<file path="src/rtl/alu_pkg.sv">
// rtl/alu_pkg.sv - opcode encoding and width constants for the shared integer ALU
package alu_pkg;

  localparam int ALU_OP_LAST = 9;
  localparam int DATA_W_C    = 32;

  typedef enum logic [3:0] {
    ALU_ADD  = 4'd0,
    ALU_SUB  = 4'd1,
    ALU_SLL  = 4'd2,
    ALU_SLT  = 4'd3,
    ALU_SLTU = 4'd4,
    ALU_XOR  = 4'd5,
    ALU_SRL  = 4'd6,
    ALU_SRA  = 4'd7,
    ALU_OR   = 4'd8,
    ALU_AND  = 4'd9
  } alu_op_e;

endpackage

</file>
<file path="src/rtl/alu_bitwise.sv">
// rtl/alu_bitwise.sv - bitwise logic units shared by the ALU core
module alu_xor #(
  parameter int W = 32
) (
  input  logic [W-1:0] i_a,
  input  logic [W-1:0] i_b,
  output logic [W-1:0] o_y
);
  assign o_y = i_a ^ i_b;
endmodule

module alu_or #(
  parameter int W = 32
) (
  input  logic [W-1:0] i_a,
  input  logic [W-1:0] i_b,
  output logic [W-1:0] o_y
);
  assign o_y = i_a | i_b;
endmodule

module alu_and #(
  parameter int W = 32
) (
  input  logic [W-1:0] i_a,
  input  logic [W-1:0] i_b,
  output logic [W-1:0] o_y
);
  assign o_y = i_a & i_b;
endmodule

</file>
<file path="src/rtl/alu_core.sv">
// rtl/alu_core.sv - combinational integer ALU: (op, a, b) -> (result, illegal)
module alu_core
  import alu_pkg::*;
(
  input  logic [3:0]          i_op,
  input  logic [DATA_W_C-1:0] i_a,
  input  logic [DATA_W_C-1:0] i_b,
  output logic [DATA_W_C-1:0] o_result,
  output logic                o_illegal
);

  logic [DATA_W_C-1:0] xor_y;
  logic [DATA_W_C-1:0] or_y;
  logic [DATA_W_C-1:0] and_y;
  logic [4:0]          shamt;

  assign shamt = i_b[4:0];

  alu_xor #(.W(DATA_W_C)) u_xor (.i_a(i_a), .i_b(i_b), .o_y(xor_y));
  alu_or  #(.W(DATA_W_C)) u_or  (.i_a(i_a), .i_b(i_b), .o_y(or_y));
  alu_and #(.W(DATA_W_C)) u_and (.i_a(i_a), .i_b(i_b), .o_y(and_y));

  always_comb begin
    o_result  = '0;
    o_illegal = 1'b0;
    case (i_op)
      ALU_ADD:  o_result = i_a + i_b;
      ALU_SUB:  o_result = i_a - i_b;
      ALU_SLL:  o_result = i_a << shamt;
      ALU_SLT:  o_result = {31'd0, $signed(i_a) < $signed(i_b)};
      ALU_SLTU: o_result = {31'd0, i_a < i_b};
      ALU_XOR:  o_result = xor_y;
      ALU_SRL:  o_result = i_a >> shamt;
      ALU_SRA:  o_result = DATA_W_C'($signed(i_a) >>> shamt);
      ALU_OR:   o_result = or_y;
      ALU_AND:  o_result = and_y;
      // codes above ALU_OP_LAST still retire, with a zero result
      default:  o_illegal = 1'b1;
    endcase
  end

endmodule

</file>
<file path="src/rtl/alu_share_arb.sv">
// rtl/alu_share_arb.sv - round-robin arbiter sharing one ALU core among NUM_REQ requesters
module alu_share_arb
  import alu_pkg::*;
#(
  parameter  int NUM_REQ = 2,
  parameter  int DATA_W  = DATA_W_C,
  localparam int ID_W    = $clog2(NUM_REQ)
) (
  input  logic                            i_clk,
  input  logic                            i_rst_n,
  input  logic [NUM_REQ-1:0]              i_req_valid,
  output logic [NUM_REQ-1:0]              o_req_ready,
  input  logic [NUM_REQ-1:0][3:0]         i_req_op,
  input  logic [NUM_REQ-1:0][DATA_W-1:0]  i_req_a,
  input  logic [NUM_REQ-1:0][DATA_W-1:0]  i_req_b,
  output logic                            o_rsp_valid,
  input  logic                            i_rsp_ready,
  output logic [DATA_W-1:0]               o_rsp_data,
  output logic [ID_W-1:0]                 o_rsp_id,
  output logic                            o_rsp_err
);

  logic              rsp_valid_q, rsp_valid_d;
  logic [DATA_W-1:0] rsp_data_q,  rsp_data_d;
  logic [ID_W-1:0]   rsp_id_q,    rsp_id_d;
  logic              rsp_err_q,   rsp_err_d;
  logic [ID_W-1:0]   rr_ptr_q,    rr_ptr_d;

  logic              accept_en;
  logic              grant_vld;
  logic [ID_W-1:0]   grant_id;
  logic [ID_W-1:0]   cand;
  logic [ID_W-1:0]   next_ptr;
  logic              xfer;
  logic [3:0]        sel_op;
  logic [DATA_W-1:0] sel_a;
  logic [DATA_W-1:0] sel_b;
  logic [DATA_W-1:0] alu_result;
  logic              alu_illegal;

  assign accept_en = !rsp_valid_q || i_rsp_ready;

  // Walk from rr_ptr upward; iterating in reverse lets the nearest valid win.
  always_comb begin
    grant_vld = 1'b0;
    grant_id  = '0;
    cand      = '0;
    for (int i = NUM_REQ - 1; i >= 0; i--) begin
      cand = ID_W'((int'(rr_ptr_q) + i) % NUM_REQ);
      if (i_req_valid[cand]) begin
        grant_vld = 1'b1;
        grant_id  = cand;
      end
    end
  end

  assign next_ptr = (grant_id == ID_W'(NUM_REQ - 1)) ? '0 : grant_id + ID_W'(1);

  always_comb begin
    o_req_ready = '0;
    if (grant_vld && accept_en && i_rst_n) begin
      o_req_ready[grant_id] = 1'b1;
    end
  end

  assign xfer   = grant_vld && accept_en && i_rst_n;
  assign sel_op = i_req_op[grant_id];
  assign sel_a  = i_req_a[grant_id];
  assign sel_b  = i_req_b[grant_id];

  alu_core u_alu_core (
    .i_op      (sel_op),
    .i_a       (sel_a),
    .i_b       (sel_b),
    .o_result  (alu_result),
    .o_illegal (alu_illegal)
  );

  always_comb begin
    rsp_valid_d = rsp_valid_q;
    rsp_data_d  = rsp_data_q;
    rsp_id_d    = rsp_id_q;
    rsp_err_d   = rsp_err_q;
    rr_ptr_d    = rr_ptr_q;
    if (xfer) begin
      rsp_valid_d = 1'b1;
      rsp_data_d  = alu_result;
      rsp_id_d    = grant_id;
      rsp_err_d   = alu_illegal;
      rr_ptr_d    = next_ptr;
    end else if (rsp_valid_q && i_rsp_ready) begin
      rsp_valid_d = 1'b0;
    end
  end

  always_ff @(posedge i_clk or negedge i_rst_n) begin
    if (!i_rst_n) begin
      rsp_valid_q <= 1'b0;
      rsp_data_q  <= '0;
      rsp_id_q    <= '0;
      rsp_err_q   <= 1'b0;
      rr_ptr_q    <= '0;
    end else begin
      rsp_valid_q <= rsp_valid_d;
      rsp_data_q  <= rsp_data_d;
      rsp_id_q    <= rsp_id_d;
      rsp_err_q   <= rsp_err_d;
      rr_ptr_q    <= rr_ptr_d;
    end
  end

  assign o_rsp_valid = rsp_valid_q;
  assign o_rsp_data  = rsp_data_q;
  assign o_rsp_id    = rsp_id_q;
  assign o_rsp_err   = rsp_err_q;

endmodule

</file>
<file path="config.mk">
export PLATFORM = ihp-sg13g2
export DESIGN_NAME = alu_share_arb
export DESIGN_NICKNAME = d
export VERILOG_FILES = /design/src/rtl/alu_pkg.sv /design/src/rtl/alu_bitwise.sv /design/src/rtl/alu_core.sv /design/src/rtl/alu_share_arb.sv
export SDC_FILE = /design/constraint.sdc
export NUM_CORES = 1
export LEC_CHECK = 0
export ABC_CLOCK_PERIOD_IN_PS = 2900
export BUFFER_PORTS_ARGS = -buffer_cell sg13g2_buf_2
export CORE_ASPECT_RATIO = 0.6
export CORE_MARGIN = 20
export CORE_UTILIZATION = 40
export CTS_CLUSTER_SIZE = 8
export DETAILED_ROUTE_END_ITERATION = 12
export RECOVER_POWER = 25
export SETUP_SLACK_MARGIN = 0.4
export SYNTH_ARGS = -nofsm -noshare
export SYNTH_HDL_FRONTEND = slang
export SYNTH_SLANG_ARGS = --single-unit
</file>
<file path="constraint.sdc">
create_clock -name i_clk -period 2.9 [get_ports i_clk]
set_input_delay 0.58 -clock i_clk [delete_from_list [all_inputs] [get_ports i_clk]]
set_output_delay 0.58 -clock i_clk [all_outputs]
set_load 0.01 [all_outputs]
</file>
<file path="ihp-sg13g2_excerpts/config.mk">
# From ihp-sg13g2/config.mk (excerpt)
# A value set with ?= is a default, which the design's own settings replace.
export DONT_USE_CELLS += \
sg13g2_lgcp_1 \
sg13g2_sighold \
sg13g2_slgcp_1 \
sg13g2_dfrbp_2
export MIN_ROUTING_LAYER    ?= Metal2
export MAX_ROUTING_LAYER    ?= Metal5
</file>
<file path="ihp-sg13g2_excerpts/tech.lef">
# From ihp-sg13g2/lef/sg13g2_tech.lef (excerpt)
LAYER Metal2
  TYPE ROUTING ;
  DIRECTION VERTICAL ;
  PITCH 0.48 ;
  WIDTH 0.20 ;
END Metal2
LAYER Metal3
  TYPE ROUTING ;
  DIRECTION HORIZONTAL ;
  PITCH 0.42 ;
  WIDTH 0.20 ;
END Metal3
LAYER Metal4
  TYPE ROUTING ;
  DIRECTION VERTICAL ;
  PITCH 0.48 ;
  WIDTH 0.20 ;
END Metal4
LAYER Metal5
  TYPE ROUTING ;
  DIRECTION HORIZONTAL ;
  PITCH 0.42 ;
  WIDTH 0.20 ;
END Metal5
# From ihp-sg13g2/lef/sg13g2_stdcell.lef (excerpt)
SITE CoreSite
  CLASS CORE ;
  SIZE 0.48 BY 3.78 ;
END CoreSite
</file>
<file path="ihp-sg13g2_excerpts/setRC.tcl">
# From ihp-sg13g2/setRC.tcl (excerpt)
# kohm/um and pF/um, for estimates until the routed wires are extracted.
set_layer_rc -layer Metal2 -resistance 2.53519E-03 -capacitance 1.69121E-04
set_layer_rc -layer Metal3 -resistance 1.54329E-03 -capacitance 1.82832E-04
set_layer_rc -layer Metal4 -resistance 6.31424E-04 -capacitance 1.66454E-04
set_layer_rc -layer Metal5 -resistance 6.84051E-04 -capacitance 8.57431E-05
set_wire_rc -signal -resistance 2.07259E-03 -capacitance 1.73072E-04
set_wire_rc -clock -resistance 2.48603E-03 -capacitance 1.44812E-04
</file>
<file path="ihp-sg13g2_excerpts/cells.lib">
/* Parts of the Liberty data used for synthesis and timing (excerpt, values as in the source).
   Cells: for some kinds of gate, the type with the most instances after synthesis of run 1. Some
   cells of the worst setup path after layout of run 1 are included. Delay tables are given for some
   arcs of that path. Where several tables fit an arc's edges, the slowest sets its delay; tables
   that set no delay on this path are left out. Everything else is left out. */
/* ihp-sg13g2/lib/sg13g2_stdcell_typ_1p20V_25C.lib */
library (sg13g2_stdcell_typ_1p20V_25C) {
  delay_model : table_lookup;
  capacitive_load_unit (1,pf);
  leakage_power_unit : "1pW";
  time_unit : "1ns";
  voltage_unit : "1V";
  nom_temperature : 25;
  nom_voltage : 1.2;
  operating_conditions (sg13g2_stdcell_typ_1p20V_25C) {
    process : 1;
    temperature : 25;
    voltage : 1.2;
  }
  lu_table_template (TIMING_DELAY_7x7ds1) {
    variable_1 : input_net_transition;
    variable_2 : total_output_net_capacitance;
  }
  cell (sg13g2_a21oi_1) {
    area : 9.072;
    cell_leakage_power : 114.477;
    pin (Y) {
      direction : "output";
      function : "!((A1*A2)+B1)";
    }
    pin (A1) {
      direction : "input";
      capacitance : 0.00301392;
    }
    pin (A2) {
      direction : "input";
      capacitance : 0.00304949;
    }
    pin (B1) {
      direction : "input";
      capacitance : 0.00287829;
    }
  }
  cell (sg13g2_a221oi_1) {
    area : 14.5152;
    pin (Y) {
      direction : "output";
      function : "!((A1*A2)+(B1*B2)+C1)";
      timing () {
        related_pin : "A1";
        timing_sense : negative_unate;
        timing_type : combinational;
        when : "(A2 * B1 * !B2 * !C1)";
        cell_rise (TIMING_DELAY_7x7ds1) {
          index_1 ("0.0186, 0.0966, 0.174, 0.3294, 0.6408, 1.263, 2.5074");
          index_2 ("0.001, 0.0234, 0.039, 0.0648, 0.108, 0.18, 0.3");
          values ( \
            "0.10679, 0.30735, 0.444921, 0.671691, 1.05128, 1.68375, 2.7378", \
            "0.135137, 0.3378, 0.475713, 0.703604, 1.08316, 1.71695, 2.77014", \
            "0.154811, 0.360753, 0.498959, 0.72667, 1.1073, 1.73988, 2.79421", \
            "0.183059, 0.401952, 0.541986, 0.770378, 1.15091, 1.784, 2.83895", \
            "0.219355, 0.471195, 0.61993, 0.854234, 1.2376, 1.87153, 2.92674", \
            "0.256057, 0.574737, 0.74316, 0.998888, 1.39894, 2.04265, 3.09675", \
            "0.29415, 0.717137, 0.92849, 1.22462, 1.67253, 2.3567, 3.43885" \
          );
        }
      }
    }
    pin (A1) {
      direction : "input";
      capacitance : 0.00296655;
    }
    pin (A2) {
      direction : "input";
      capacitance : 0.00300247;
    }
    pin (B1) {
      direction : "input";
      capacitance : 0.00292453;
    }
    pin (B2) {
      direction : "input";
      capacitance : 0.00302059;
    }
    pin (C1) {
      direction : "input";
      capacitance : 0.0028559;
    }
  }
  cell (sg13g2_buf_1) {
    area : 7.2576;
    cell_leakage_power : 110.317;
    pin (X) {
      direction : "output";
      function : "A";
    }
    pin (A) {
      direction : "input";
      capacitance : 0.00226339;
    }
  }
  cell (sg13g2_mux2_1) {
    area : 18.144;
    cell_leakage_power : 246.339;
    pin (X) {
      direction : "output";
      function : "(!S*A0)+(S*A1)";
    }
    pin (A0) {
      direction : "input";
      capacitance : 0.00278055;
    }
    pin (A1) {
      direction : "input";
      capacitance : 0.00288461;
    }
    pin (S) {
      direction : "input";
      capacitance : 0.00505031;
    }
  }
  cell (sg13g2_nand2_1) {
    area : 7.2576;
    cell_leakage_power : 81.2456;
    pin (Y) {
      direction : "output";
      function : "!(A*B)";
    }
    pin (A) {
      direction : "input";
      capacitance : 0.00288593;
    }
    pin (B) {
      direction : "input";
      capacitance : 0.00297812;
    }
  }
  cell (sg13g2_o21ai_1) {
    area : 9.072;
    cell_leakage_power : 126.64;
    pin (Y) {
      direction : "output";
      function : "!((A1+A2)*B1)";
    }
    pin (A1) {
      direction : "input";
      capacitance : 0.00337155;
    }
    pin (A2) {
      direction : "input";
      capacitance : 0.0033406;
    }
    pin (B1) {
      direction : "input";
      capacitance : 0.00320963;
    }
  }
  cell (sg13g2_xor2_1) {
    area : 14.5152;
    pin (X) {
      direction : "output";
      function : "(A^B)";
      timing () {
        related_pin : "B";
        timing_sense : positive_unate;
        timing_type : combinational;
        when : "!A";
        cell_fall (TIMING_DELAY_7x7ds1) {
          index_1 ("0.0186, 0.0966, 0.174, 0.3294, 0.6408, 1.263, 2.5074");
          index_2 ("0.001, 0.0234, 0.039, 0.0648, 0.108, 0.18, 0.3");
          values ( \
            "0.0809645, 0.141876, 0.177067, 0.234528, 0.330408, 0.490294, 0.756544", \
            "0.112178, 0.174534, 0.210026, 0.267472, 0.363279, 0.522967, 0.78912", \
            "0.133433, 0.197358, 0.233275, 0.290774, 0.386687, 0.546587, 0.812502", \
            "0.163567, 0.230612, 0.266597, 0.324382, 0.420676, 0.5805, 0.846538", \
            "0.203263, 0.277128, 0.313833, 0.37142, 0.467291, 0.6271, 0.893498", \
            "0.253888, 0.337879, 0.376417, 0.43392, 0.530161, 0.689753, 0.955462", \
            "0.313236, 0.417072, 0.460775, 0.52154, 0.618794, 0.779204, 1.04564" \
          );
        }
      }
    }
    pin (A) {
      direction : "input";
      capacitance : 0.00574527;
    }
    pin (B) {
      direction : "input";
      capacitance : 0.00513561;
    }
  }
}
</file>
# == After elaboration in Yosys (flattened, before gate mapping) ==
# Cells that the tools add are included.
# totals
in_bits,141
ff_bits,36
# op_classes
n_reduce_logical,9
mux,22
order_cmp,6
bitwise,3
shift,3
eq_ne,9
n_addsub,4
# op_table
op,n
$pmux W32 S10,1
$mux W32,4
$lt A32 B32 Y1,2
$add A32 B32 Y32,1
$and A32 B32 Y32,1
$or A32 B32 Y32,1
$shl A32 B5 Y32,1
$shr A32 B5 Y32,1
$sshr A32 B5 Y32,1
$sub A32 B32 Y32,1
$xor A32 B32 Y32,1
$eq A4 B3 Y1 const B,4
$mux W1,13
$reduce_or A10 Y1,1
$eq A4 B2 Y1 const B,2
$eq A4 B4 Y1 const B,2
$mux W4,2
$lt A1 B2 Y1 const B,3
$eq A4 B1 Y1 const B,1
$logic_and A1 B1 Y1,4
$logic_not A4 Y1,1
$add A1 B1 Y1 const B,2
$mux W2,1
$reduce_bool A2 Y1,1
4 further kinds,4

# == Depth between registers and ports, before layout ==
# Gate-level depths: netlist of run 1.
# logic_depth
depth_word,10
ltp_mapped,24
mapped_depth_nobuf,14

# == By module ==
# From an unflattened synthesis of run 1, not the netlist that was laid out.
# hier_totals
cells_unflattened,1582
area_unflattened_um2,18627.9
# modules_own_cells
module,instances,cells_each,area_each_um2
alu_core,1,1325,13509.5
alu_share_arb,1,161,4073.3
alu_xor,1,32,464.5
alu_and,1,32,290.3
alu_or,1,32,290.3

# == Least setup slack after synthesis of run 1 ==
# OpenSTA, ideal clock, no wires.
# synth_timing
path_kind,input to register
startpoint,input port i_req_valid[0]
endpoint,register rsp_data_q[31] (netlist: o_rsp_data[31])
arrival_ps,2707
setup_time_ps,126
t_required_ps,2774
path_slack_ps,66
stages,20
cell_sequence,buf_8 nor2b_2 buf_8 nor2_2 buf_8 mux2_1 buf_8 a221oi_1 a21o_2 buf_8 nand2_2 a221oi_1 buf_1 nor4_1 nor4_2 a221oi_1 nor4_2 xor2_1 a221oi_1 a21oi_2
# synth_between
elab_chain_cells,8
word_cells_on_any_way,35
# synth_lines
item,line_no,text
from (decl),alu_share_arb.sv:11,"input logic [NUM_REQ-1:0] i_req_valid,"
$mux W1 (implied by the code) (2 in series),alu_share_arb.sv:50,if (i_req_valid[cand]) begin
$mux W1 (2 in series),alu_share_arb.sv:50,
"$mux W32 (implied by the code), or another cell as far along (2 in series)",alu_share_arb.sv:68,assign sel_a = i_req_a[grant_id];
"$sub A32 B32 Y32, or another cell as far along",alu_core.sv:28,ALU_SUB: o_result = i_a - i_b;
$pmux W32 S10,alu_core.sv:26,case (i_op)
to (signal assigned),alu_share_arb.sv:105,rsp_data_q <= rsp_data_d;
to (decl),alu_share_arb.sv:24,"logic [DATA_W-1:0] rsp_data_q, rsp_data_d;"
# Several ways; a longest one is shown, not always the timed one. The select of a mux whose other input is x is not followed.
# A chain may end at the register's enable or synchronous reset.

# == Final worst setup path of run 1 ==
# layout_timing
startpoint,input port i_req_valid[0]
endpoint,register rsp_data_q[14] (netlist: o_rsp_data[14])
# The elaborated chain is that of the path after synthesis.

# == Cells and area after synthesis of run 1, for the excerpt's cell types ==
# synth_cell_usage
cell,n,total_area_um2
o21ai_1,251,2277.1
nand2_1,217,1574.9
a21oi_1,183,1660.2
mux2_1,157,2848.6
buf_1,156,1132.2
a221oi_1,66,958.0
xor2_1,17,246.8
other types (33),914,10871.6
total,1961,21569.3

# == Cell delays on the worst setup path of the routed design of run 1 ==
# Loads are pin plus wire capacitance. Wire resistance can move a delay away from a plain table lookup.
# layout_path_start
path_kind,input to register
port_arrival_ns,0.5800
# layout_path_arcs
cell,pins,edge_in_out,input_wire_delay_ns,input_transition_ns,fanout,output_load_pF,arc_delay_ns,out_arrival_ns
buf_16,A -> X,rise -> rise,0.0003,0.0005,4,0.0200,0.0509,0.6312
nor2b_2,B_N -> Y,rise -> rise,0.0004,0.0180,3,0.0168,0.1250,0.7567
nor2_2,B -> Y,rise -> fall,0.0002,0.0888,1,0.0102,0.0557,0.8126
buf_8,A -> X,fall -> fall,0.0001,0.0355,6,0.0701,0.0940,0.9068
buf_2,A -> X,fall -> fall,0.0038,0.0418,1,0.0076,0.0808,0.9914
or4_1,B -> X,fall -> fall,0.0001,0.0254,2,0.0154,0.2393,1.2308
a21oi_2,A2 -> Y,fall -> rise,0.0003,0.0823,2,0.0130,0.1101,1.3411
nor4_2,D -> Y,rise -> fall,0.0002,0.0808,1,0.0043,0.0476,1.3888
buf_2,A -> X,fall -> fall,0.0000,0.0506,2,0.0240,0.1068,1.4957
o21ai_1,A2 -> Y,fall -> rise,0.0008,0.0492,1,0.0035,0.0880,1.5845
buf_2,A -> X,rise -> rise,0.0000,0.0768,2,0.0214,0.1153,1.6998
buf_1,A -> X,rise -> rise,0.0006,0.0547,1,0.0097,0.0906,1.7910
buf_8,A -> X,rise -> rise,0.0001,0.0486,4,0.0231,0.0790,1.8701
and3_2,A -> X,rise -> rise,0.0003,0.0258,5,0.0245,0.1604,2.0308
buf_1,A -> X,rise -> rise,0.0005,0.0737,1,0.0058,0.0872,2.1185
nor2_1,B -> Y,rise -> fall,0.0001,0.0344,1,0.0045,0.0350,2.1536
a221oi_1,C1 -> Y,fall -> rise,0.0000,0.0431,2,0.0098,0.1355,2.2891
or3_1,C -> X,rise -> rise,0.0002,0.1891,1,0.0117,0.1513,2.4405
o21ai_1,B1 -> Y,rise -> fall,0.0002,0.0599,1,0.0085,0.0768,2.5174
xor2_1,B -> X,fall -> fall,0.0001,0.0786,1,0.0152,0.1442,2.6617
a221oi_1,A1 -> Y,fall -> rise,0.0004,0.1171,1,0.0184,0.2979,2.9599
a21oi_1,B1 -> Y,rise -> fall,0.0004,0.2883,1,0.0032,0.0790,3.0394
# layout_path_end
arrival_ns,3.0394
t_required_ns,2.9378
path_slack_ns,-0.1016

==> out/results.ini, run 1 <==
[worst_setup_path]
crit_family=simple AND/OR/NAND/NOR gates
path_max_fanout=6
worstSetupEndpointType=flip-flop
required_ns=2.94
worst-path-buf-inv=8
cp_slowest_cell=a221oi_1
cp.arrival_ns=3.04
path_common_cell=buf_2
worstPathCellList=buf_16, nor2b_2, nor2_2, buf_8, buf_2, or4_1, a21oi_2, nor4_2, buf_2, o21ai_1, buf_2, buf_1, buf_8, and3_2, buf_1, nor2_1, a221oi_1, or3_1, o21ai_1, xor2_1, a221oi_1, a21oi_1
max_stage_delay_ns=0.30
worstSetupStartpointType=input port
worstSetupPathType=in2reg

[timing]
period_share_pct=103.5
tightest_slew_ns=0.4561
period_minus_slack_ns=3.002
setup_violations=9
maxSlewViolCount=0
final.setup.worst_slack_ns=-0.1016
slew_headroom_pct=81.81
hold_slack_ns=0.2864
rsz0062_at_grt=true
fmax_ghz=0.3332
drv_fanout=0
skew_ns=0.01487
hold_viol=0

[die]
taps=0
rows=46
die_y_um=219.9
dieArea_um2=74720
core-area_um2=52080
io-pin-count=178
initial_utilization_pct=41.42
die_width_um=339.8

[routing]
via_count=17120
drtIter0Drc=1577
ant_nets=0
first_pass_iters=5
route.metal4.wl_um=6466
metal2_length_um=33080
metal3_length_um=42190
vias_per_cell=6.668
routedWlPerCell_um=32.48
drc_errors=0
finalWirelength_um=83370

[finish]
drive_gt1_share_pct=18.93
final_area_um2=27670
fillCellCount=3211
final_cell_mix=508 x buf_1, 286 x buf_2, 251 x o21ai_1, 210 x nand2_1, 147 x mux2_1
final_common_cell=buf_1
nNetsFinal=2706
layout.area.seq_um2=1764
multi_input_area_um2=17070
areaGrowthSynthToFinish_pct=28.25
diodes=0

[placed_design]
hpwl_um=70910
place.gp.congestion=0.6598
portBuffers=177
post_dp_cell_area_um2=25790

[cts]
cts_root_buf=buf_16
cts_max_path_buffers=2
cts.clk_slew.worst_paths_ns=0.02
htree_levels=3
ctsHoldBuffers=0
cts_tree=built
clock_latency_ns=0.18
cts_buffers=9
numClockSinks=36

[run_status]
violations=negative setup slack
outcome=complete, but fails checks

[global_route]
grt_max_degree=9
grtUsageTotal_pct=13.95
grt_overflow=0
antenna_found_initial=0
grt_first_pass_wirelength_um=119900
grt_pass1_vias=16370

[hold_path]
min_path_type=reg2reg

[power]
seq_power_share_pct=18.9
combinationalPowerShare_pct=66.5
power_density_nw_per_um2=163.3
p_sw_share_pct=42.79
peakVddDrop_mv=2.541
p_total_w=0.004517
p_switching_w=0.001933
p_clk_share_pct=14.6
p_int_w=0.002583
p_leak_nw=1682

[synthesis]
synth_comb_area_leader=simple AND/OR/NAND/NOR gates
seq_area_frac_synth_pct=8.176
syn-instance-count=1961
synthesis.area_um2=21570
syn-num-nets=2102
ys_types=40
ys_warn_count=1
synthMuxAreaShare_pct=14.80
synth_flop_cell=dfrbpq_1
synth-seq-cells=36
synth_compound_area_share_pct=28.36
avgSynthCellArea_um2=11.00
synthSimpleGateAreaFrac_pct=29.48
synth_xor_area_share_pct=4.374

[flow_run]
cap_violations=0

[sequential cells by signal, summed over array words and instances (netlist names)]
signal	count
rr_ptr_q	1
o_rsp_valid	1
o_rsp_id	1
o_rsp_err	1
o_rsp_data	32
[cells by family after synthesis]
family,Yosys count
AOI/OAI and AO/OA,603
xor gates and xnor gates,65
buffers and inverters,349
DFF,36
muxes,166
and+or+nand+nor,742
[tightest hold or removal path: stages, from the launching register on]
cell and delay (ns):
dfrbpq_1 0.17, inv_1 0.03, a21oi_1 0.05
[layer usage]
layer	share of wire (%)	track usage, %
Metal5	2.0	0.5789
Metal3	51	26.17
Metal4	7.8	0.8390
Metal2	40	28.33
[cell usage after synthesis (4+ instances only)]
cell / instances / share of area, %
o21ai_1: 251 / 11
nand2_1: 217 / 7.3
a21oi_1: 183 / 7.7
mux2_1: 157 / 13
buf_1: 156 / 5.2
nor2_1: 148 / 5.0
buf_2: 83 / 3.5
nand2b_1: 80 / 3.4
a221oi_1: 66 / 4.4
inv_1: 66 / 1.7
nand3_1: 61 / 2.6
and2_1: 56 / 2.4
a22oi_1: 55 / 2.8
xnor2_1: 48 / 3.2
a21o_1: 40 / 2.4
dfrbpq_1: 36 / 8.2
nor3_1: 33 / 1.4
or2_1: 31 / 1.3
nor2b_1: 30 / 1.3
buf_4: 21 / 1.4
buf_8: 17 / 1.9
nand4_1: 17 / 0.86
xor2_1: 17 / 1.1
and3_1: 14 / 0.82
nand3b_1: 14 / 0.82
nor4_1: 14 / 0.71
or3_1: 10 / 0.59
mux4_1: 9 / 1.6
a21oi_2: 6 / 0.40
buf_16: 5 / 1.1
nand2_2: 4 / 0.20
[metrics by stage]
step | util, % | std cells | setup TNS (ns) | setup WS, ns
after CTS | 52.11 | 2534 | 0 | 0.03631
after detailed placement | 49.52 | 2473 | -9.680 | -0.4907
final | 53.12 | 2567 | -0.3045 | -0.1016
after global placement | 49.47 | 2469 | -2.094 | -0.2549
after floorplan | - | 1961 | 0 | 0.09321
after global routing | 53.12 | 2567 | -1.167 | -0.1440
[cell type report]
cell class / count / area share [%]
clock buffer: 9 / 1.476
multi-input combinational: 1576 / 61.70
timing repair buffer: 875 / 29.00
sequential: 36 / 6.375
clock inverter: 4 / 0.07870
inverter: 67 / 1.371
[what timing repair did]
item / CTS / global route
gates resized for setup: 87 / 63
setup buffers: 48 / 33
endpoints found under the setup margin: 32 / 32
pin swaps: 74 / 66
cloned: 0 / 0
[power groups by stage]
stage | Combinational, W | Sequential [W] | Clock, W
finish | 0.00301 | 0.000853 | 0.000658
floorplan | 0.00176 | 0.000871 | 0
CTS | 0.00283 | 0.000855 | 0.000665
detailed placement | 0.00271 | 0.000858 | 0
global placement | 0.00266 | 0.000856 | 0
global route | 0.00317 | 0.000864 | 0.000688
[worst paths after layout]
kind | startpoint | end | slack, ns | depth (start not counted)
min in group asynchronous | i_rst_n | o_rsp_valid$_DFFE_PN0P_ | 0.65 | 1
worst min register to register | o_rsp_data[25]$_DFFE_PN0P_ | o_rsp_data[25]$_DFFE_PN0P_ | 0.29 | 2
worst max-delay path | i_req_valid[0] | o_rsp_data[14]$_DFFE_PN0P_ | -0.10 | 22
worst min-delay path | o_rsp_data[25]$_DFFE_PN0P_ | o_rsp_data[25]$_DFFE_PN0P_ | 0.29 | 2
worst max register to register | rr_ptr_q$_DFFE_PN0P_ | o_rsp_data[14]$_DFFE_PN0P_ | 0.15 | 21
max in group asynchronous | i_rst_n | o_rsp_data[3]$_DFFE_PN0P_ | 1.20 | 5
(Power assumes the default switching activity.)
==> run 2, diff against run 1 <==
- CAP_MARGIN: default -> 20
- CORE_MARGIN: 20 -> default
==> out/results.ini, run 2 (same netlist as run 1, synthesis figures left out) <==
[finish]
diodes=0  ; unchanged
layout.area.seq_um2=1764  ; unchanged
instances_no_fill=2637  ; was 2567
largest_register_ffs=32  ; unchanged
final_area_um2=28950  ; was 27670 µm²
areaGrowthSynthToFinish_pct=34.19  ; was 28.25%
final_common_cell=buf_1  ; unchanged
drive_gt1_share_pct=20.25  ; was 18.93%
final_cell_mix=532 x buf_1, 297 x buf_2, 251 x o21ai_1, 207 x nand2_1, 148 x mux2_1  ; was 508 x buf_1, 286 x buf_2, 251 x o21ai_1, 210 x nand2_1, 147 x mux2_1
fillCellCount=3176  ; was 3211
multi_input_area_um2=17070  ; about the same
nNetsFinal=2776  ; was 2706

[cts]
cts_root_buf=buf_16  ; unchanged
cts_tree=built  ; unchanged
cts_max_path_buffers=2  ; unchanged
ctsHoldBuffers=0  ; unchanged
numClockSinks=36  ; unchanged
clock_latency_ns=0.17  ; was 0.18 ns
cts_buffers=9  ; unchanged
htree_levels=3  ; unchanged
cts.clk_slew.worst_paths_ns=0.02  ; about the same

[global_route]
grtUsageTotal_pct=14.70  ; was 13.95%
grt_max_degree=9  ; unchanged
grt_overflow=0  ; unchanged
use_metal3_pct=27.48  ; was 26.17%
grt.busiest_layer=Metal2  ; unchanged
grt_first_pass_wirelength_um=121000  ; was 119900 µm
grt_pass1_vias=16700  ; was 16370
antenna_found_initial=0  ; unchanged
grtUsagemetal4_pct=0.8824  ; was 0.8390%
grt_util_metal2_pct=30.21  ; was 28.33%

[worst_setup_path]
worstSetupEndpointType=flip-flop  ; unchanged
reg2reg_depth=20  ; was 21
required_ns=2.93  ; was 2.94 ns
cp-startpoint=i_req_valid[0]  ; unchanged
worstPathCellList=buf_16, buf_16, nand2b_2, buf_8, a221oi_1, a22oi_1, buf_1, nor3_2, a221oi_1, buf_2, nand2_2, a221oi_1, buf_2, buf_1, nor4_2, nor4_2, buf_2, a21o_2, buf_2, xnor2_1, a221oi_1, a22oi_1  ; was buf_16, nor2b_2, nor2_2, buf_8, buf_2, or4_1, a21oi_2, nor4_2, buf_2, o21ai_1, buf_2, buf_1, buf_8, and3_2, buf_1, nor2_1, a221oi_1, or3_1, o21ai_1, xor2_1, a221oi_1, a21oi_1
worstSetupPathType=in2reg  ; unchanged
cp_slowest_cell=a221oi_1  ; unchanged
cp.arrival_ns=3.09  ; was 3.04 ns
max_stage_delay_ns=0.29  ; was 0.30 ns
path_max_fanout=7  ; was 6
worstSetupStartpointType=input port  ; unchanged
rr_startpoint=rr_ptr_q$_DFFE_PN0P_  ; unchanged
r2r_setup_slack_ns=0.08  ; was 0.15 ns

[run_status]
outcome=complete, but fails checks  ; unchanged
violations=negative setup slack  ; unchanged

[die]
taps=0  ; unchanged
core-area_um2=53210  ; was 52080 µm²
die_width_um=334.8  ; was 339.8 µm
io-pin-count=178  ; unchanged
die_y_um=214.9  ; was 219.9 µm
initial_utilization_pct=40.54  ; was 41.42%
rows=47  ; was 46
dieArea_um2=71940  ; was 74720 µm²

[routing]
first_pass_iters=5  ; unchanged
drtIter0Drc=1797  ; was 1577
routedWlPerCell_um=32.12  ; was 32.48 µm
finalWirelength_um=84710  ; was 83370 µm
via_count=17550  ; was 17120
ant_nets=0  ; unchanged
drc_errors=0  ; unchanged
vias_per_cell=6.655  ; was 6.668

[timing]
maxSlewViolCount=0  ; unchanged
skew_ns=0.008633  ; was 0.01487 ns
tightest_slew_ns=0.4570  ; was 0.4561 ns
period_minus_slack_ns=3.059  ; was 3.002 ns
rsz0062_at_grt=true  ; unchanged
drv_fanout=0  ; unchanged
setup_violations=13  ; was 9
fmax_ghz=0.3269  ; was 0.3332 GHz
period_share_pct=105.5  ; was 103.5%
final.setup.worst_slack_ns=-0.1593  ; was -0.1016 ns
hold_viol=0  ; unchanged
slew_headroom_pct=81.77  ; was 81.81%

[power]
p_leak_nw=1710  ; was 1682 nW
peakVddDrop_mv=5.719  ; was 2.541 mV
power_density_nw_per_um2=162.4  ; was 163.3 nW/µm²

[placed_design]
portBuffers=177  ; unchanged
placedCellCount=2510  ; was 2473
place.gp.congestion=0.6841  ; was 0.6598
post_dp_cell_area_um2=26270  ; was 25790 µm²
hpwl_um=70960  ; was 70910 µm

[hold_path]
holdPathStages=2  ; unchanged
hold_start=o_rsp_data[5]$_DFFE_PN0P_  ; was o_rsp_data[25]$_DFFE_PN0P_
min_path_type=reg2reg  ; unchanged

[flow_run]
cap_violations=0  ; unchanged

## run 2: through the flow
| stage | setup TNS, ns | setup slack, ns | util [%] | total power [W] | hold slack, ns |
|---|---|---|---|---|---|
| global placement | -3.055 | -0.2439 | 49.36 | 0.003579 | 0.2726 |
| global route | -2.075 | -0.1858 | 54.40 | 0.004916 | 0.3059 |
| floorplan | 0 | 0.09321 | - | 0.002634 | 0.2872 |
| detailed placement | -3.965 | -0.2512 | 49.36 | 0.003626 | 0.2800 |
| finish | -0.5361 | -0.1593 | 54.40 | 0.004700 | 0.2882 |
| CTS | 0 | 0.06593 | 52.26 | 0.004422 | 0.2875 |
## run 2: final timing paths
path | to
worst max-delay path | o_rsp_data[28]$_DFFE_PN0P_
worst min-delay path | o_rsp_data[5]$_DFFE_PN0P_
worst max register to register | o_rsp_data[28]$_DFFE_PN0P_
worst min register to register | o_rsp_data[5]$_DFFE_PN0P_
max in group asynchronous | o_rsp_data[4]$_DFFE_PN0P_
min in group asynchronous | o_rsp_data[11]$_DFFE_PN0P_
## run 2: layout make-up
type | count | area share, %
multi-input cells | 1576 | 58.96
repair buffers | 945 | 32.16
flip-flops and latches | 36 | 6.093
clock buffers | 9 | 1.410
inverters | 67 | 1.304
clock inverters | 4 | 0.07522
## run 2: repair_timing
item / 4_1_cts / 5_1_grt
cloned: 0 / 0
resized for setup: 120 / 93
endpoints found under the setup margin: 32 / 32
setup buffers: 66 / 48
pin swaps: 90 / 78
## run 2: where the power goes
part	internal (W)	total, W	switching, W
logic	0.00145	0.00320	0.00174
registers	0.000812	0.000852	0.0000404
clock network	0.000454	0.000649	0.000194
## run 2: worst max-delay path, delay by kind of cell
kind / cells / cell delay (ns)
compound gates: 7 / 1.13
buf+inv: 9 / 0.85
simple gates: 5 / 0.44
xor+xnor: 1 / 0.09
## run 2: layer usage
layer / wire, µm / up-vias / part of all wire [%]
Metal1: - / 8162 / -
Metal2: 33550 / 7959 / 40
Metal3: 42430 / 1330 / 50
Metal4: 7317 / 98 / 8.6
Metal5: 1415 / - / 1.7
==> run 3, diff against run 2 <==
--- a/config.mk
+++ b/config.mk
@@ -11,2 +11,3 @@
 export CORE_ASPECT_RATIO = 0.6
+export CORE_MARGIN = 20
 export CORE_UTILIZATION = 40
@@ -15,3 +16,3 @@
 export RECOVER_POWER = 25
-export SETUP_SLACK_MARGIN = 0.4
+export SETUP_SLACK_MARGIN = 0.02
 export SYNTH_ARGS = -nofsm -noshare
--- a/constraint.sdc
+++ b/constraint.sdc
@@ -3,2 +3,2 @@
 set_output_delay 0.58 -clock i_clk [all_outputs]
-set_load 0.01 [all_outputs]
+set_load 0.005 [all_outputs]
==> out/results.ini, run 3 (same netlist as run 1, synthesis figures left out) <==
[global_route]
grtUsageTotal_pct=13.87  ; was 14.70%
grt_max_degree=9  ; unchanged
grt_pass1_vias=16940  ; was 16700
grt_first_pass_wirelength_um=120500  ; was 121000 µm
antenna_found_initial=0  ; unchanged
grt_overflow=0  ; unchanged

[cts]
numClockSinks=36  ; unchanged
htree_levels=3  ; unchanged
ctsHoldBuffers=0  ; unchanged
cts.clk_slew.worst_paths_ns=0.02  ; about the same
cts_tree=built  ; unchanged
cts_root_buf=buf_16  ; unchanged
cts_buffers=9  ; unchanged
clock_latency_ns=0.17  ; about the same
cts_max_path_buffers=2  ; unchanged

[die]
core-area_um2=52080  ; was 53210 µm²
initial_utilization_pct=41.42  ; was 40.54%
die_width_um=339.8  ; was 334.8 µm
die_y_um=219.9  ; was 214.9 µm
dieArea_um2=74720  ; was 71940 µm²
io-pin-count=178  ; unchanged
taps=0  ; unchanged
rows=46  ; was 47

[routing]
via_count=17380  ; was 17550
routedWlPerCell_um=31.55  ; was 32.12 µm
vias_per_cell=6.636  ; was 6.655
finalWirelength_um=82640  ; was 84710 µm
drtIter0Drc=1448  ; was 1797
first_pass_iters=5  ; unchanged
drc_errors=0  ; unchanged
ant_nets=0  ; unchanged

[finish]
instances_no_fill=2619  ; was 2637
diodes=0  ; unchanged
final_area_um2=27710  ; was 28950 µm²
areaGrowthSynthToFinish_pct=28.45  ; was 34.19%
final_common_cell=buf_1  ; unchanged
nNetsFinal=2758  ; was 2776
largest_register_ffs=32  ; unchanged
drive_gt1_share_pct=15.77  ; was 20.25%
final_cell_mix=587 x buf_1, 264 x buf_2, 251 x o21ai_1, 216 x nand2_1, 165 x a21oi_1  ; was 532 x buf_1, 297 x buf_2, 251 x o21ai_1, 207 x nand2_1, 148 x mux2_1

[placed_design]
placedCellCount=2529  ; was 2510
post_dp_cell_area_um2=26090  ; was 26270 µm²
place.gp.congestion=0.6338  ; was 0.6841
portBuffers=177  ; unchanged
hpwl_um=70350  ; was 70960 µm

[worst_setup_path]
rr_startpoint=rr_ptr_q$_DFFE_PN0P_  ; unchanged
worstSetupPathType=in2reg  ; unchanged
reg2reg_depth=21  ; was 20
required_ns=2.94  ; was 2.93 ns
worstSetupEndpointType=flip-flop  ; unchanged
cp.arrival_ns=3.06  ; was 3.09 ns
worstSetupStartpointType=input port  ; unchanged
path_max_fanout=8  ; was 7
r2r_end=o_rsp_data[29]$_DFFE_PN0P_  ; was o_rsp_data[28]$_DFFE_PN0P_
r2r_setup_slack_ns=-0.03  ; was 0.08 ns

[hold_path]
hold-path-endpoint=o_rsp_data[17]$_DFFE_PN0P_  ; was o_rsp_data[5]$_DFFE_PN0P_
holdPathStages=2  ; unchanged
hold_start=o_rsp_data[17]$_DFFE_PN0P_  ; was o_rsp_data[5]$_DFFE_PN0P_
min_path_type=reg2reg  ; unchanged

[power]
power_density_nw_per_um2=161.2  ; was 162.4 nW/µm²
p_leak_nw=1675  ; was 1710 nW
peakVddDrop_mv=7.632  ; was 5.719 mV

[timing]
setup_violations=7  ; was 13
final.setup.worst_slack_ns=-0.1170  ; was -0.1593 ns
period_share_pct=104.0  ; was 105.5%
fmax_ghz=0.3315  ; was 0.3269 GHz
slew_headroom_pct=86.87  ; was 81.77%
hold_viol=0  ; unchanged
tightest_slew_ns=0.3292  ; was 0.4570 ns
rsz0062_at_grt=true  ; unchanged
drv_fanout=0  ; unchanged
skew_ns=0.002544  ; was 0.008633 ns
period_minus_slack_ns=3.017  ; was 3.059 ns
maxSlewViolCount=0  ; unchanged

[run_status]
violations=negative setup slack  ; unchanged
outcome=complete, but fails checks  ; unchanged

[flow_run]
cap_violations=0  ; unchanged

## run 3: cell count changes in the layout (fill, tap and decap cells not counted), moves of 9 or more
cell,before,now
buf_16,24,12
a21oi_1,142,165
nand2_1,207,216
nand2_2,14,5
buf_8,67,48
buf_4,34,25
buf_2,297,264
nor2_1,137,148
a21oi_2,47,24
nor2_2,12,1
buf_1,532,587
## run 3: how the worst max path moves through the flow
stage,startpoint,end,slack (ns),cells past startpoint
floorplan,i_req_valid[0],o_rsp_data[31]$_DFFE_PN0P_,0.07,20
global route,i_req_valid[0],o_rsp_data[29]$_DFFE_PN0P_,-0.21,21
CTS,i_req_valid[0],o_rsp_data[29]$_DFFE_PN0P_,0.008,20
detailed placement,i_req_valid[0],o_rsp_data[29]$_DFFE_PN0P_,-0.60,21
global placement,i_req_valid[0],o_rsp_data[31]$_DFFE_PN0P_,-0.31,18
finish,i_req_valid[0],o_rsp_data[31]$_DFFE_PN0P_,-0.12,20
## run 3: metrics by stage
stage / hold slack [ns] / setup TNS (ns) / total power [W] / setup WS, ns / util (%)
floorplan: 0.2698 / 0 / 0.002526 / 0.06640 / -
CTS: 0.2845 / 0 / 0.004302 / 0.008266 / 52.42
finish: 0.2808 / -0.5721 / 0.004467 / -0.1170 / 53.20
global route: 0.3086 / -1.535 / 0.004686 / -0.2053 / 53.20
global placement: 0.2732 / -4.534 / 0.003498 / -0.3110 / 50.07
detailed placement: 0.2768 / -9.160 / 0.003552 / -0.6021 / 50.10
## run 3: what timing repair did
action                                  CTS  global route
pin swaps                                35            64
endpoints found under the setup margin   26            28
setup buffers                            58            36
gates resized for setup                  51            65
## run 3: power breakdown
part           internal [W]  switching, W  total (W)
Clock              0.000455      0.000204   0.000660
Sequential         0.000812     0.0000421   0.000854
Combinational       0.00131       0.00164    0.00295
## run 3: cell type report
cell class / instances / area (µm²)
multi-input cells: 1576 / 16850
clock inverters: 4 / 21.77
fillers: 3215 / 24370
inverters: 67 / 377.4
repair buffers: 927 / 8286
clock buffers: 9 / 408.2
flip-flops and latches: 36 / 1764
## run 3: per-layer routing
metal	track usage (%)	wire, µm
Metal5	0.8956	2070
Metal2	28.21	32850
Metal4	1.011	6683
Metal3	25.53	41030
## run 3: critical path: stages
cell and delay (ns):
buf_16 0.06, nor2b_2 0.09, buf_8 0.09, buf_8 0.09
o21ai_1 0.17, nand4_1 0.16, a21oi_2 0.14, nand3b_1 0.14
buf_2 0.11, nand2_2 0.09, a221oi_1 0.22, buf_2 0.14
nor4_2 0.04, nor4_2 0.14, buf_2 0.14, a221oi_1 0.10
nor4_2 0.17, xor2_1 0.10, a221oi_1 0.21, a21oi_2 0.05
